### config.mk
export PLATFORM = asap7
export DESIGN_NAME = elevator_scan_ctrl
export DESIGN_NICKNAME = d
export VERILOG_FILES = /design/src/rtl/elevator_pkg.sv /design/src/rtl/elevator_req_tracker.sv /design/src/rtl/elevator_scan_ctrl.sv
export SDC_FILE = /design/constraint.sdc
export NUM_CORES = 1
export LEC_CHECK = 0
export BUFFER_PORTS_ARGS = -buffer_cell BUFx2_ASAP7_75t_R
export CORE_MARGIN = 1.2
export CORE_UTILIZATION = 41
export CORNER = TC
export CTS_BUF_LIST = BUFx2_ASAP7_75t_R BUFx4_ASAP7_75t_R BUFx8_ASAP7_75t_R
export DETAILED_ROUTE_END_ITERATION = 16
export PLACE_DENSITY_LB_ADDON = 0.15
export SYNTH_ARGS = -nofsm -noshare
export SYNTH_HDL_FRONTEND = slang
export SYNTH_SLANG_ARGS = --single-unit
### constraint.sdc
# times in ps, capacitances in fF
create_clock -name clk -period 980 [get_ports clk]
set_clock_uncertainty 15 [all_clocks]
set_input_delay 147 -clock clk [delete_from_list [all_inputs] [get_ports clk]]
set_output_delay 147 -clock clk [all_outputs]
set_load 5 [all_outputs]
### src/rtl/elevator_pkg.sv
// Shared types and helpers for the SCAN elevator controller.
package elevator_pkg;

    // FSM state encoding
    typedef enum logic [2:0] {
        S_IDLE = 3'd0,
        S_UP   = 3'd1,
        S_DOWN = 3'd2,
        S_DOOR = 3'd3,
        S_EMER = 3'd4
    } state_t;

    // Ceiling log2, usable in parameter/localparam expressions
    function automatic int clog2(input int value);
        int r;
        r = 0;
        while ((1 << r) < value) r++;
        return r;
    endfunction

endpackage

### src/rtl/elevator_req_tracker.sv
// Pending-request register with set/clear, plus above/below/here flags
// relative to the current floor.
module elevator_req_tracker
    import elevator_pkg::*;
#(
    parameter int NUM_FLOORS = 8,
    parameter int FLOOR_W    = clog2(NUM_FLOORS)
) (
    input  logic                  clk,
    input  logic                  reset_n,
    input  logic [NUM_FLOORS-1:0] floor_req,
    input  logic [NUM_FLOORS-1:0] clear,
    input  logic [FLOOR_W-1:0]    current_floor,
    output logic [NUM_FLOORS-1:0] pending,
    output logic                  above,
    output logic                  below,
    output logic                  here
);

    // Latch new requests; a clear on the same bit wins so a served floor stays served
    always_ff @(posedge clk) begin
        if (!reset_n) pending <= '0;
        else          pending <= (pending | floor_req) & ~clear;
    end

    // Direction flags only look at registered requests
    always_comb begin
        above = 1'b0;
        below = 1'b0;
        for (int i = 0; i < NUM_FLOORS; i++) begin
            if (pending[i] && (i > int'(current_floor))) above = 1'b1;
            if (pending[i] && (i < int'(current_floor))) below = 1'b1;
        end
        here = pending[current_floor];
    end

endmodule

### src/rtl/elevator_scan_ctrl.sv
// N-floor elevator controller using SCAN scheduling: keeps serving requests
// in the current direction before reversing, with per-floor travel time,
// door dwell and an emergency stop that overrides everything but reset.
module elevator_scan_ctrl
    import elevator_pkg::*;
#(
    parameter int NUM_FLOORS    = 8,
    parameter int FLOOR_W       = clog2(NUM_FLOORS),
    parameter int TRAVEL_CYCLES = 4,
    parameter int DOOR_CYCLES   = 8
) (
    input  logic                  clk,
    input  logic                  reset_n,
    input  logic [NUM_FLOORS-1:0] floor_req,
    input  logic                  emergency_stop,
    output logic                  move_up,
    output logic                  move_down,
    output logic                  motor_stop,
    output logic                  door_open,
    output logic [FLOOR_W-1:0]    current_floor,
    output logic [NUM_FLOORS-1:0] pending
);

    // Counters sized to hold their terminal value even when the cycle count is 1
    localparam int TW = clog2(TRAVEL_CYCLES + 1);
    localparam int DW = clog2(DOOR_CYCLES + 1);
    localparam logic [TW-1:0]      TRAVEL_LAST = TW'(TRAVEL_CYCLES - 1);
    localparam logic [DW-1:0]      DOOR_LAST   = DW'(DOOR_CYCLES - 1);
    localparam logic [FLOOR_W-1:0] TOP_FLOOR   = FLOOR_W'(NUM_FLOORS - 1);

    state_t                  state;
    logic                    dir_up;
    logic [TW-1:0]           travel_cnt;
    logic [DW-1:0]           door_cnt;
    logic                    above, below, here;
    logic [NUM_FLOORS-1:0]   clear;
    logic                    step;
    logic [FLOOR_W-1:0]      floor_up, floor_dn;

    assign step     = (travel_cnt == TRAVEL_LAST);
    assign floor_up = current_floor + FLOOR_W'(1);
    assign floor_dn = current_floor - FLOOR_W'(1);

    elevator_req_tracker #(
        .NUM_FLOORS (NUM_FLOORS),
        .FLOOR_W    (FLOOR_W)
    ) u_req (
        .clk           (clk),
        .reset_n       (reset_n),
        .floor_req     (floor_req),
        .clear         (clear),
        .current_floor (current_floor),
        .pending       (pending),
        .above         (above),
        .below         (below),
        .here          (here)
    );

    // Which pending bit the FSM consumes this edge; also swallows a re-press
    // of the open floor so it restarts the door instead of queuing a revisit
    always_comb begin
        clear = '0;
        if (reset_n && !emergency_stop) begin
            case (state)
                S_IDLE: if (here) clear[current_floor] = 1'b1;
                S_UP:   if (step && pending[floor_up]) clear[floor_up] = 1'b1;
                S_DOWN: if (step && pending[floor_dn]) clear[floor_dn] = 1'b1;
                S_DOOR: if (floor_req[current_floor]) clear[current_floor] = 1'b1;
                default: clear = '0;
            endcase
        end
    end

    // Main FSM: reset > emergency stop > scheduling policy
    always_ff @(posedge clk) begin
        if (!reset_n) begin
            state         <= S_IDLE;
            current_floor <= '0;
            dir_up        <= 1'b1;
            travel_cnt    <= '0;
            door_cnt      <= '0;
        end else if (emergency_stop) begin
            // Partial travel is discarded; floor and requests are kept
            state      <= S_EMER;
            travel_cnt <= '0;
            door_cnt   <= '0;
        end else begin
            case (state)
                S_IDLE: begin
                    travel_cnt <= '0;
                    door_cnt   <= '0;
                    if (here)                 state <= S_DOOR;
                    else if (dir_up && above)  state <= S_UP;
                    else if (!dir_up && below) state <= S_DOWN;
                    else if (above) begin
                        state  <= S_UP;
                        dir_up <= 1'b1;
                    end else if (below) begin
                        state  <= S_DOWN;
                        dir_up <= 1'b0;
                    end
                end
                S_UP: begin
                    if (step) begin
                        travel_cnt    <= '0;
                        current_floor <= floor_up;
                        if (pending[floor_up]) state <= S_DOOR;
                    end else begin
                        travel_cnt <= travel_cnt + 1'b1;
                    end
                end
                S_DOWN: begin
                    if (step) begin
                        travel_cnt    <= '0;
                        current_floor <= floor_dn;
                        if (pending[floor_dn]) state <= S_DOOR;
                    end else begin
                        travel_cnt <= travel_cnt + 1'b1;
                    end
                end
                S_DOOR: begin
                    if (floor_req[current_floor]) begin
                        door_cnt <= '0;
                    end else if (door_cnt == DOOR_LAST) begin
                        door_cnt <= '0;
                        state    <= S_IDLE;
                    end else begin
                        door_cnt <= door_cnt + 1'b1;
                    end
                end
                S_EMER:  state <= S_IDLE;
                default: state <= S_IDLE;
            endcase
        end
    end

    // Moore outputs straight from the state register
    assign move_up    = (state == S_UP);
    assign move_down  = (state == S_DOWN);
    assign door_open  = (state == S_DOOR);
    assign motor_stop = (state == S_IDLE) || (state == S_DOOR) || (state == S_EMER);

    // The policy must never step off either end of the shaft
    a_no_step_past_top: assert property (@(posedge clk) disable iff (!reset_n)
        (!emergency_stop && state == S_UP && step) |-> (current_floor != TOP_FLOOR));
    a_no_step_past_bottom: assert property (@(posedge clk) disable iff (!reset_n)
        (!emergency_stop && state == S_DOWN && step) |-> (current_floor != '0));

endmodule

## Yosys cells after proc, flatten, opt, wreduce, memory -nomap -nowiden

Cells that the tools add are included.

- Add/sub/neg operators: 4
- $lt $le $gt $ge: 20
- Equal/unequal tests: 20
- Mux-type cells: 57
- Bitwise logic cells: 8
- Reductions and logical operators: 37

Operators by type and width:

| operator | count |
|---|---|
| $mux W3 | 15 |
| $mux W8 | 5 |
| $pmux W8 S4 | 1 |
| $mux W1 | 23 |
| $logic_and A1 B1 Y1 | 22 |
| $ne A3 B2 Y1 const B | 5 |
| $reduce_and A7 Y1 | 2 |
| $bmux W1 S3 | 4 |
| $gt A3 B3 Y1 const A | 4 |
| $lt A3 B4 Y1 const B | 3 |
| $pmux W3 S2 | 2 |
| $pmux W3 S4 | 1 |
| $ne A2 B1 Y1 const B | 5 |
| $demux W1 S3 | 3 |
| $eq A3 B2 Y1 const B | 3 |
| $ge A3 B1 Y1 const B | 3 |
| $lt A3 B3 Y1 const A | 3 |
| $and A8 B8 Y8 | 1 |
| $mux W4 | 2 |
| $not A8 Y8 | 1 |
| $or A8 B8 Y8 | 1 |
| $pmux W4 S2 | 1 |
| $reduce_bool A2 Y1 | 4 |
| $ne A7 B7 Y1 const B | 1 |
| other kinds (20) | 31 |

- Bits in registers: 22
- Bits of input ports: 11
- Output and inout port bits: 15
- Word-level logic and storage cells: 153

## Longest topological paths before layout

Gate-level depths: netlist of the first run.

- Depth in word-level cells: 16
- Gate-level depth with buffers: 9
- Mapped depth without buffers: 7

## Hierarchy

Synthesis of the first run repeated with hierarchy kept, for this count alone.

- Cell total of the unflattened synthesis: 260
- Area, all modules: 29.262 um2

Modules (own cells, without submodules):

| module | times used | cells each | area an instance (um2) | seq. area each (um2) |
|---|---|---|---|---|
| elevator_scan_ctrl | 1 | 194 | 22.030 | 4.082 |
| elevator_req_tracker | 1 | 66 | 7.232 | 2.333 |

## Worst setup path after synthesis of the first run

OpenSTA, ideal clock, no wires.

- Path kind: input port to flip-flop
- Start: input floor_req[4]
- End: register u_req.pending[2]
- Library setup time: 19.9 ps
- Data arrival time: 314.2 ps
- Required time: 945.1 ps
- Path slack: 630.9 ps
- Cell stages on the path: 7
- Buffers on the path: 0
- Cell sequence: AND2x2 > AO211x2 > AO21x1 > AND3x1 > OR2x2 > AO32x1 > AOI221x1

- Cells in the longest elaborated chain, start to end: 7

RTL lines:

| what | line | text |
|---|---|---|
| start: declaration | elevator_scan_ctrl.sv:14 | `input logic [NUM_FLOORS-1:0] floor_req,` |
| $bmux W1 S3 | elevator_scan_ctrl.sv:68 | `S_DOOR: if (floor_req[current_floor]) clear[current_floor] = 1'b1;` |
| $mux W1 (implied by the code) | elevator_scan_ctrl.sv:68 |  |
| $mux W8 | elevator_scan_ctrl.sv:68 |  |
| $pmux W8 S4 | elevator_scan_ctrl.sv:64 | `case (state)` |
| $mux W8 | elevator_scan_ctrl.sv:63 | `if (reset_n && !emergency_stop) begin` |
| $not A8 Y8 | elevator_req_tracker.sv:23 | `else pending <= (pending \| floor_req) & ~clear;` |
| $and A8 B8 Y8 | elevator_req_tracker.sv:23 |  |
| end signal: assignment | elevator_req_tracker.sv:23 |  |
| end: declaration | elevator_req_tracker.sv:14 | `output logic [NUM_FLOORS-1:0] pending,` |

Every way passes these cells. The select of a mux whose other input is x is not followed.
A chain may end at the register's enable or synchronous reset.

## Final worst setup path of the first run

- Start: register current_floor[2]
- End: output current_floor[2]

RTL lines:

| what | line | text |
|---|---|---|
| start: declaration | elevator_scan_ctrl.sv:20 | `output logic [FLOOR_W-1:0] current_floor,` |
| start signal: assignment | elevator_scan_ctrl.sv:106 | `current_floor <= floor_up;` |
| start signal: assignment | elevator_scan_ctrl.sv:115 | `current_floor <= floor_dn;` |

No word-level cell between the ends.

==> key figures, run 1 <==
Outcome
  – Status: completed

STA
  – Period utilization: 49.55%
  – Slew Viols, Final: 0
  – Final setup fails: 0
  – Setup TNS: 0 ps
  – Tightest Pin Transition: roughly 180 ps
  – Max frequency: approximately 2000 MHz
  – Final Hold Fails: 0
  – Slew headroom: between 40% and 50%
  – Unrepaired setup endpoints after global routing: no
  – Hold WS: approximately 43 ps
  – Final period demand of the worst path: a little under 500 ps

Drt
  – Remaining antenna violation count: 0
  – Vias: between 2k and 2.5k
  – Drt first pass iters: 4
  – M4 Wirelength: approximately 51 µm
  – Top sig layer: M5
  – WL/cell: ~2 µm
  – Initial DRC count: 78
  – DRC violations left: 0
  – DR WL M3: approximately 300 µm
  – Drt via density: 7.321
  – Drt total wl: around 610 µm
  – M2 Wirelength: between 200 and 250 µm

Die
  – Die extent in x: approximately 11 µm
  – Die ar.: between 100 and 150 µm²
  – Initial Util: between 40% and 50%
  – Area of the core: 66.48 µm²
  – IO Count: 26
  – Die Ht: ~11 µm
  – FP Rows: 30

Synth
  – Syn. warnings: 1
  – Main combinational cell family by area after synthesis: compound AO/OA/AOI/OAI gates
  – Register area share after synthesis: about 23%
  – Top post-synthesis cells by count: 24 x INVx1, 22 x DFFHQNx1, 18 x AND2x2, 17 x OR3x1, 16 x AO21x1
  – Predominant post-synthesis flop cell: DFFHQNx1
  – Simple-Gate Fraction of Synth Area: 26.98%
  – Syn avg cell area: roughly 0.12 µm²
  – Dominant cell type by area after synthesis: DFFHQNx1
  – Adder-Cell Fraction of Synth Area: 0%
  – Top-count cell post-synth: INVx1
  – Synth Instances: between 200 and 250
  – Xor/xnor share of the synthesized area: under 10%
  – Async SR Flop Fraction: 0%
  – Mapped cell area: 27.99 µm²
  – Distinct cells, synth: 38
  – Top cells by area, synth: DFFHQNx1 23%, AOI221x1 5.8%, AND2x2 5.6%, OAI21x1 5.4%, OR3x1 5.3%
  – Yosys top cell area share: a little under a quarter
  – Compound-gate portion of the synthesized area: between 30% and 40%
  – Net Count, Synth: approximately 240
  – Synthesized flop and latch total: 22

Power and ir drop
  – Peak VDD IR: roughly 450 µV
  – Total power draw: 0.00005985 W
  – Clock power frac: about a fifth
  – Sequential group share of total power: about 49%
  – Switching Share: ~34%
  – PD cells: a little under 2000 nW/µm²
  – Switching Power: ~0.000020 W
  – P_leak: 26.29 nW
  – Pint: roughly 0.000039 W
  – Comb power frac: approximately a third

Clock network
  – CTS Buf Count: 3
  – Clk pin slew, worst setup/hold paths: between 30 and 40 ps
  – Skew-Pair Late Insertion Delay: approximately 49 ps
  – Post-CTS Hold Buffers: 0
  – Total clock sinks: 22
  – Clock buffer depth: 2
  – # H-tree levels: 1
  – Root Driver: BUFx2
  – Post_cts resized: 0
  – CTS tree: built
  – Post-CTS Setup Bufs: 0

Worst hold path
  – Worst Hold Class: flip-flop to flip-flop

Placed design
  – DP HPWL: ~460 µm
  – Dpl cell area: between 30 and 40 µm²
  – IO buf count: 25
  – Routability cong.: between 0.5 and 0.6
  – Placed instance count: ~310

Worst setup path
  – Crit Path Category: flip-flop to output pin
  – WP data arrival: between 300 and 400 ps
  – CP Capture Type: output pin
  – Critical path peak fanout: 24
  – CP Launch Type: flip-flop
  – Worst Path Required: around 820 ps

Global routing
  – All-Layer GR Usage: around 6.7%
  – GR Overflow Total: 0
  – Largest net degree at the start of global routing: 31
  – First-pass GRT wire length: 987 µm
  – Vias in the first global route: 2022

Cells and area
  – Antenna Cells: 0
  – Non-Filler Instances: ~300
  – Fraction of layout cells with a size suffix above 1: 39.52%
  – Fill cells: 363
  – Nets: about 260
  – Cell area after layout: slightly above 30 µm²
  – Synthesis-to-finish area growth: 8.540%

Flow run
  – Max-cap violation count: 0
flip-flops by register name, indices dropped and copies added, names as in the netlist:
signal and cells:
dir_up 1, current_floor 3, state 3, u_req.pending 8, door_cnt 4, travel_cnt 3
final cells by class:
class	instances	area [µm²]	share of cell area, %
multi-input cells	171	18.91	62.24
clock buffers	3	0.2187	0.7198
repair buffers	26	1.910	6.286
well taps	60	1.750	5.758
flip-flops and latches	22	6.415	21.11
inverters	26	1.181	3.887
path summary, 6_finish.rpt:
check / from / to / slack (ps) / depth (start not counted)
min reg2reg: travel_cnt[2]$_SDFFE_PP0P_ / travel_cnt[2]$_SDFFE_PP0P_ / 43 / 2
max: current_floor[2]$_SDFFE_PN0P_ / current_floor[2] / 494 / 2
max reg2reg: current_floor[2]$_SDFFE_PN0P_ / u_req.pending[3]$_SDFF_PN0_ / 532 / 7
min: travel_cnt[2]$_SDFFE_PP0P_ / travel_cnt[2]$_SDFFE_PP0P_ / 43 / 2
metal layers:
metal | track usage [%] | vias up
M7 | 0 | -
M6 | 0 | 0
M5 | 1.638 | 0
M4 | 1.614 | 17
M3 | 13.56 | 132
M2 | 15.64 | 1233
M1 | - | 873
power groups by stage:
| stage | registers, W | clock network (W) | logic (W) |
|---|---|---|---|
| final | 0.0000290 | 0.0000116 | 0.0000192 |
| after global routing | 0.0000292 | 0.0000126 | 0.0000202 |
| after CTS | 0.0000290 | 0.0000118 | 0.0000193 |
| after detailed placement | 0.0000302 | 0 | 0.0000192 |
| after global placement | 0.0000303 | 0 | 0.0000193 |
| after floorplan | 0.0000299 | 0 | 0.0000158 |
cell usage in the layout (no fill, tap or decap), types with 2 or more instances in the layout:
master | synthesis | final
BUFx2 | 6 | 28
INVx1 | 24 | 24
DFFHQNx1 | 22 | 22
AND2x2 | 18 | 18
OR3x1 | 17 | 17
AO21x1 | 16 | 16
OA21x2 | 13 | 13
OAI21x1 | 13 | 13
AND3x1 | 12 | 12
NAND2x1 | 11 | 11
OA211x2 | 11 | 11
AO32x1 | 8 | 8
AOI221x1 | 8 | 8
NOR2x1 | 6 | 6
OR2x2 | 6 | 6
AOI21x1 | 6 | 6
XNOR2x2 | 5 | 5
AND2x4 | 2 | 2
NOR2x2 | 2 | 2
AND4x1 | 2 | 2
AO211x2 | 2 | 2
AO222x2 | 2 | 2
through the flow:
stage | worst slack (ps) | util (%)
after detailed placement | 544.2 | 45.37
final | 494.4 | 45.70
after global routing | 481.4 | 45.70
after global placement | 547.6 | 45.37
after CTS | 499.3 | 45.70
after floorplan | 630.9 | -
worst max-delay path, stage by stage (launching register included):
cell and delay (ps):
DFFHQNx1 134, INVx1 84, BUFx2 51
logic make-up after synthesis:
family,Yosys count
flops,22
simple gates,81
compound gates,84
buf+inv,40
xor+xnor,6
No activity file was read; power rests on OpenSTA's default activity.
==> inputs of run 2 (changes only) <==
Settings changed: ABC_AREA from default to 1.
Clock period 980 ps to 500 ps, I/O delays scaled along.
==> run 2 against run 1 <==
Critical path depth grew 7. Area after synthesis grew 26%. Cell area grew 22%. Sequential cell count is the same. Global-route usage grew 0.051 points. Combinational power grew 120%. Routed wire length grew 22%. Worst hold slack lost 19 ps. Critical path type is now flip-flop to flip-flop. Worst setup slack lost 380 ps. Register-to-register slack lost 410 ps.
==> key figures, run 2 <==
Clock network
  – Post-CTS Setup Bufs: 0 (unchanged)
  – Clk pin slew, worst setup/hold paths: 45 ps (was 39 ps)
  – CTS tree: built (unchanged)
  – CTS Buf Count: 3 (unchanged)
  – Root Driver: BUFx2 (unchanged)
  – # H-tree levels: 1 (unchanged)
  – Skew-Pair Late Insertion Delay: 52 ps (was 49 ps)
  – Post_cts resized: 0 (unchanged)
  – Post-CTS Hold Buffers: 0 (unchanged)
  – Clock buffer depth: 2 (unchanged)
  – Total clock sinks: 22 (unchanged)

Power and ir drop
  – PD cells: 3336 nW/µm² (was 1970 nW/µm²)
  – P_leak: 31.45 nW (was 26.29 nW)
  – Peak VDD IR: 912.7 µV (was 448.8 µV)

Placed design
  – DP HPWL: 609.1 µm (was 463.5 µm)
  – IO buf count: 25 (unchanged)
  – Placed instance count: 385 (was 305)
  – Routability cong.: 0.5503 (was 0.5341)

Worst setup path
  – CP Launch Type: flip-flop (unchanged)
  – Reg2reg start: current_floor[0]$_SDFFE_PN0P_ (was current_floor[2]$_SDFFE_PN0P_)
  – WP data arrival: 405 ps (was 324 ps)
  – Crit Path Category: flip-flop to flip-flop (was flip-flop to output pin)
  – FF-to-FF End: u_req.pending[2]$_SDFF_PN0_ (was u_req.pending[3]$_SDFF_PN0_)
  – CP Capture Type: flip-flop (was output pin)
  – Slack of the worst reg-to-reg path: 119 ps (was 532 ps)
  – Crit path launch: current_floor[0]$_SDFFE_PN0P_ (was current_floor[2]$_SDFFE_PN0P_)
  – Register-to-Register Path Depth: 9 (was 7)
  – Worst Path Required: 525 ps (was 818 ps)
  – Slowest-stage cell, CP: DFFHQNx1 (unchanged)
  – Top cell by count, worst path: AOI21x1
  – Slowest stage delay, CP: 109 ps (was 134 ps)
  – Critical-path cell list: BUFx3, AOI21x1, NOR2x1, INVx1, AOI21x1, OA21x2, NAND2x1, NAND3x1, AOI21x1 (was INVx1, BUFx2)
  – Critical path peak fanout: 17 (was 24)

Synth
  – Predominant post-synthesis flop cell: DFFHQNx1 (unchanged)
  – Syn. warnings: 1 (unchanged)
  – Mapped cell area: 35.33 µm² (was 27.99 µm²)
  – Syn avg cell area: 0.1154 µm² (was 0.1201 µm²)
  – Register area share after synthesis: 18.16% (was 22.92%)
  – Synthesized flop and latch total: 22 (unchanged)
  – Async SR Flop Fraction: 0% (unchanged)
  – Top post-synthesis cells by count: 40 x NAND2x1, 39 x OAI21x1, 35 x INVx1, 32 x AOI21x1, 32 x NOR2x1 (was 24 x INVx1, 22 x DFFHQNx1, 18 x AND2x2, 17 x OR3x1, 16 x AO21x1)
  – Dominant cell type by area after synthesis: DFFHQNx1 (unchanged)
  – Top cells by area, synth: DFFHQNx1 18%, OAI21x1 13%, AOI21x1 11%, NAND2x1 9.9%, NOR2x1 7.9% (was DFFHQNx1 23%, AOI221x1 5.8%, AND2x2 5.6%, OAI21x1 5.4%, OR3x1 5.3%)
  – Yosys top cell area share: 18.16% (was 22.92%)
  – Top-count cell post-synth: NAND2x1 (was INVx1)
  – Distinct cells, synth: 26 (was 38)
  – Synth Instances: 306 (was 233)
  – Net Count, Synth: 317 (was 244)

Drt
  – Drt first pass iters: 2 (was 4)
  – Remaining antenna violation count: 0 (unchanged)
  – DR WL M3: 339 µm (was 299 µm)
  – WL/cell: 1.918 µm (was 1.990 µm)
  – M4 Wirelength: 48 µm (was 51 µm)
  – Initial DRC count: 34 (was 78)
  – Drt via density: 6.632 (was 7.321)
  – DRC violations left: 0 (unchanged)
  – M2 Wirelength: 338 µm (was 246 µm)
  – Vias: 2580 (was 2255)
  – Drt total wl: 746 µm (was 613 µm)

STA
  – Unrepaired setup endpoints after global routing: no (unchanged)
  – Final setup fails: 0 (unchanged)
  – Tightest Pin Transition: 140.2 ps (was 183.7 ps)
  – Final Hold Fails: 0 (unchanged)
  – Setup TNS: 0 ps (unchanged)
  – Slew Viols, Final: 0 (unchanged)
  – Slew headroom: 56.18% (was 42.59%)
  – Max frequency: approximately 2600 MHz
  – Final period demand of the worst path: approximately 380 ps
  – Period utilization: 76.14%

Die
  – Die Ht: 11.68 µm (was 10.66 µm)
  – Die extent in x: 11.68 µm (was 10.66 µm)
  – Initial Util: 42.94% (was 42.11%)
  – IO Count: 26 (unchanged)
  – FP Rows: 33 (was 30)
  – Area of the core: 82.27 µm² (was 66.48 µm²)
  – Die ar.: 136.5 µm² (was 113.7 µm²)

Cells and area
  – Nets: 335 (was 261)
  – Synthesis-to-finish area growth: 5.036% (was 8.540%)
  – Fill cells: 463 (was 363)
  – Most frequent cells in the layout: 40 x NAND2x1, 39 x OAI21x1, 35 x INVx1 (was 28 x BUFx2, 24 x INVx1, 22 x DFFHQNx1)
  – Largest register FFs: 8 (unchanged)
  – Commonest non-fill, non-tap cell in the layout: NAND2x1 (was BUFx2)
  – Fraction of layout cells with a size suffix above 1: 24.15% (was 39.52%)
  – Antenna Cells: 0 (unchanged)
  – Biggest register: u_req.pending (unchanged)
  – Non-Filler Instances: 389 (was 308)
  – Biggest regs: u_req.pending: 8 flops, door_cnt: 4 flops (unchanged)

Global routing
  – Largest net degree at the start of global routing: 18 (was 31)
  – Vias in the first global route: 2312 (was 2022)
  – GR Overflow Total: 0 (unchanged)
  – First-pass GRT wire length: 1183 µm (was 987 µm)
  – All-Layer GR Usage: 6.768% (was 6.717%)

Worst hold path
  – Worst Hold Class: input pin to flip-flop (was flip-flop to flip-flop)
  – Hold path depth: 2 (unchanged)
  – Worst hold start: emergency_stop (was travel_cnt[2]$_SDFFE_PP0P_)
  – Worst Hold Endpoint: state[2]$_SDFFE_PN0P_ (was travel_cnt[2]$_SDFFE_PP0P_)

Outcome
  – Status: completed (unchanged)

Flow run
  – Max-cap violation count: 0 (unchanged)
run 2: metal layers:
| metal | vias up | part of all wire [%] | global-route usage [%] |
|---|---|---|---|
| M1 | 1025 | - | - |
| M2 | 1425 | 45 | 17.46 |
| M3 | 110 | 45 | 12.30 |
| M4 | 20 | 6.4 | 1.500 |
| M5 | 0 | 2.7 | 1.639 |
| M6 | 0 | 0 | 0 |
| M7 | - | 0 | 0 |
run 2: worst max path at each step:
| stage | end | slack (ps) | depth (start not counted) |
|---|---|---|---|
| 2_1_floorplan | current_floor[2]$_SDFFE_PN0P_ | 207 | 10 |
| 3_3_place_gp | u_req.pending[2]$_SDFF_PN0_ | 128 | 9 |
| 3_5_place_dp | u_req.pending[5]$_SDFF_PN0_ | 127 | 9 |
| 4_1_cts | u_req.pending[2]$_SDFF_PN0_ | 122 | 9 |
| 5_1_grt | u_req.pending[4]$_SDFF_PN0_ | 105 | 10 |
| 6_report | u_req.pending[2]$_SDFF_PN0_ | 119 | 9 |
run 2: through the flow:
| stage | hold WS [ps] | util, % | area, µm² | setup slack (ps) | power, W |
|---|---|---|---|---|---|
| after detailed placement | 49.39 | 44.75 | 36.81 | 126.6 | 0.0001004 |
| after floorplan | 47.39 | - | 35.33 | 206.9 | 0.00009313 |
| final | 24.14 | 45.10 | 37.11 | 119.3 | 0.0001238 |
| after global routing | 20.84 | 45.10 | 37.11 | 104.7 | 0.0001282 |
| after CTS | 22.46 | 45.10 | 37.11 | 122.1 | 0.0001244 |
| after global placement | 49.30 | 44.75 | 36.81 | 127.5 | 0.0001006 |
run 2: logic make-up (layout without fill, tap and decap cells):
group	after synthesis	count (layout)	share of synthesized area (%)
and+or+nand+nor	120	120	34.54
buffers and inverters	59	76	13.12
DFF	22	22	18.16
AOI/OAI and AO/OA	101	101	32.32
xor gates and xnor gates	4	4	1.857
run 2: power by group:
part           total [W]  internal (W)  switching, W  leakage (nW)
combinational  0.0000415     0.0000142     0.0000273          26.3
sequential     0.0000564     0.0000536    0.00000280          4.90
clock          0.0000258    0.00000712     0.0000187         0.281
total           0.000124     0.0000749     0.0000488          31.5
run 2: worst max-delay path: cells and delay by family (launching register included):
| kind | cells | cell delay (ps) |
|---|---|---|
| flops | 1 | 109 |
| simple gates | 3 | 66 |
| buf+inv | 2 | 77 |
| compound gates | 4 | 96 |
run 2: final cells by class:
cell class / instances / area, µm² / share of cell area (%)
clock buffer: 3 / 0.2187 / 0.5894
clock inverter: 1 / 0.07290 / 0.1965
inverter: 44 / 2.114 / 5.697
multi-input combinational: 225 / 24.28 / 65.42
sequential: 22 / 6.415 / 17.29
tap: 66 / 1.925 / 5.187
timing repair buffer: 28 / 2.085 / 5.619
==> inputs of run 3 (changes only) <==
Clock period 500 ps to 360 ps, I/O delays scaled along.
==> run 3 against run 2 <==
Routed wire length up 0.54%. Sequential share of layout area down 0.15 points. Non-clock buffer count up 1. Register-to-register slack worse by 89 ps. Highest routed layer unchanged.
==> key figures, run 3 (synthesized netlist as in run 2, its figures left out) <==
Outcome
  – Status: completed (unchanged)

Clock network
  – CTS Buf Count: 3 (unchanged)
  – Clk pin slew, worst setup/hold paths: 48 ps (was 45 ps)
  – Clock buffer depth: 2 (unchanged)
  – Skew-Pair Late Insertion Delay: 53 ps (was 52 ps)
  – Total clock sinks: 22 (unchanged)
  – Root Driver: BUFx2 (unchanged)
  – Post-CTS Setup Bufs: 0 (unchanged)
  – CTS tree: built (unchanged)
  – # H-tree levels: 1 (unchanged)
  – Post_cts resized: 0 (unchanged)
  – Post-CTS Hold Buffers: 0 (unchanged)

Drt
  – Drt first pass iters: 2 (unchanged)
  – WL/cell: 1.923 µm (was 1.918 µm)
  – Vias: 2610 (was 2580)
  – Drt total wl: 750 µm (was 746 µm)
  – DRC violations left: 0 (unchanged)
  – Initial DRC count: 18 (was 34)
  – Remaining antenna violation count: 0 (unchanged)
  – Drt via density: 6.692 (was 6.632)

Global routing
  – All-Layer GR Usage: 6.737% (was 6.768%)
  – GR Overflow Total: 0 (unchanged)
  – First-pass GRT wire length: 1177 µm (was 1183 µm)
  – Largest net degree at the start of global routing: 27 (was 18)
  – Vias in the first global route: 2436 (was 2312)

Die
  – Area of the core: 82.27 µm² (unchanged)
  – Die Ht: 11.68 µm (unchanged)
  – Die ar.: 136.5 µm² (unchanged)
  – IO Count: 26 (unchanged)
  – Die extent in x: 11.68 µm (unchanged)
  – Initial Util: 42.94% (unchanged)
  – FP Rows: 33 (unchanged)

Worst setup path
  – Slowest-stage cell, CP: DFFHQNx1 (unchanged)
  – CP Launch Type: flip-flop (unchanged)
  – Worst Path Required: 398 ps (was 525 ps)
  – Worst path bufs/invs: 2 (unchanged)
  – Crit Path Category: flip-flop to flip-flop (unchanged)
  – CP Capture Type: flip-flop (unchanged)
  – Critical-path cell list: BUFx6f, NAND2x2, NOR2x2, NOR2x1, INVx1, AOI21x1, OA21x2, NAND2x1, NAND3x1, AOI21x1 (was BUFx3, AOI21x1, NOR2x1, INVx1, AOI21x1, OA21x2, NAND2x1, NAND3x1, AOI21x1)
  – Critical path peak fanout: 15 (was 17)
  – Slowest stage delay, CP: 62 ps (was 109 ps)
  – WP data arrival: 368 ps (was 405 ps)
  – Slack of the worst reg-to-reg path: 30 ps (was 119 ps)
  – Top cell by count, worst path: AOI21x1 (unchanged)
  – CP top delay family: simple AND/OR/NAND/NOR gates (was flip-flops)

Cells and area
  – Biggest regs: u_req.pending: 8 flops, door_cnt: 4 flops (unchanged)
  – Cell area after layout: 37.43 µm² (was 37.11 µm²)
  – Most frequent cells in the layout: 40 x NAND2x1, 39 x OAI21x1, 35 x INVx1 (unchanged)
  – Largest register FFs: 8 (unchanged)
  – Biggest register: u_req.pending (unchanged)
  – Synthesis-to-finish area growth: 5.944% (was 5.036%)
  – Fill cells: 465 (was 463)
  – Nets: 336 (was 335)
  – Commonest non-fill, non-tap cell in the layout: NAND2x1 (unchanged)
  – Storage element area: 6.415 µm² (unchanged)
  – Fraction of layout cells with a size suffix above 1: 24.38% (was 24.15%)
  – Multi-input logic area: 24.28 µm² (unchanged)
  – Antenna Cells: 0 (unchanged)

Placed design
  – Dpl cell area: 37.14 µm² (was 36.81 µm²)
  – Routability cong.: 0.5576 (was 0.5503)
  – DP HPWL: 592.8 µm (was 609.1 µm)
  – IO buf count: 25 (unchanged)

STA
  – Max frequency: 3034 MHz (was 2627 MHz)
  – Final Hold Fails: 0 (unchanged)
  – Setup TNS: 0 ps (unchanged)
  – Period utilization: 91.55% (was 76.14%)
  – Tightest Pin Transition: 89.96 ps (was 140.2 ps)
  – Final setup fails: 0 (unchanged)
  – Final period demand of the worst path: 329.6 ps (was 380.7 ps)
  – Slew headroom: 71.89% (was 56.18%)
  – Unrepaired setup endpoints after global routing: no (unchanged)
  – Slew Viols, Final: 0 (unchanged)

Power and ir drop
  – P_leak: 32.40 nW (was 31.45 nW)
  – Peak VDD IR: 1300 µV (was 912.7 µV)
  – PD cells: 4617 nW/µm² (was 3336 nW/µm²)

Worst hold path
  – Worst Hold Class: input pin to flip-flop (unchanged)

Flow run
  – Max-cap violation count: 0 (unchanged)
run 3: cell types whose count changed in the layout (fill, tap and decap cells not counted), sizes merged:
cell  before  now
BUF       31   32
run 3: area by class of cell:
class                   instances  area share [%]
clock buffers                   3          0.5843
clock inverters                 1          0.1948
inverters                      44           5.649
multi-input cells             225           64.86
well taps                      66           5.142
repair buffers                 29           6.428
flip-flops and latches         22           17.14
run 3: per-stage QoR:
stage               hold WS [ps]  total power, W  utilization (%)  cells  setup WS [ps]
finish                     2.661       0.0001728            45.49    390          30.42
global route              0.9585       0.0001778            45.49    390          19.60
CTS                        2.542       0.0001729            45.49    390          39.36
detailed placement         49.66       0.0001391            45.14    386          40.28
global placement           49.38       0.0001393            45.14    386          39.90
floorplan                  46.06       0.0001293                -    306          66.92
run 3: routing by layer:
metal | wire [µm] | vias to the layer above | track usage (%)
M7 | 0 | - | 0
M5 | 21 | 0 | 1.548
M3 | 353 | 113 | 13.26
M2 | 320 | 1450 | 16.07
M1 | - | 1027 | -
M4 | 55 | 20 | 1.706
M6 | 0 | 0 | 0
run 3: worst paths after layout:
| check | startpoint | endpoint | depth (start not counted) |
|---|---|---|---|
| worst max-delay path | current_floor[1]$_SDFFE_PN0P_ | u_req.pending[7]$_SDFF_PN0_ | 10 |
| worst min-delay path | emergency_stop | state[2]$_SDFFE_PN0P_ | 2 |
| worst max register to register | current_floor[1]$_SDFFE_PN0P_ | u_req.pending[7]$_SDFF_PN0_ | 10 |
| worst min register to register | door_cnt[3]$_SDFFE_PP0P_ | door_cnt[3]$_SDFFE_PP0P_ | 2 |
run 3: power breakdown:
part | total, W | internal [W] | switching [W] | leakage [nW]
Clock | 0.0000371 | 0.00000991 | 0.0000272 | 0.281
Combinational | 0.0000576 | 0.0000200 | 0.0000376 | 27.2
Sequential | 0.0000781 | 0.0000744 | 0.00000367 | 4.90
Total | 0.000173 | 0.000104 | 0.0000685 | 32.4
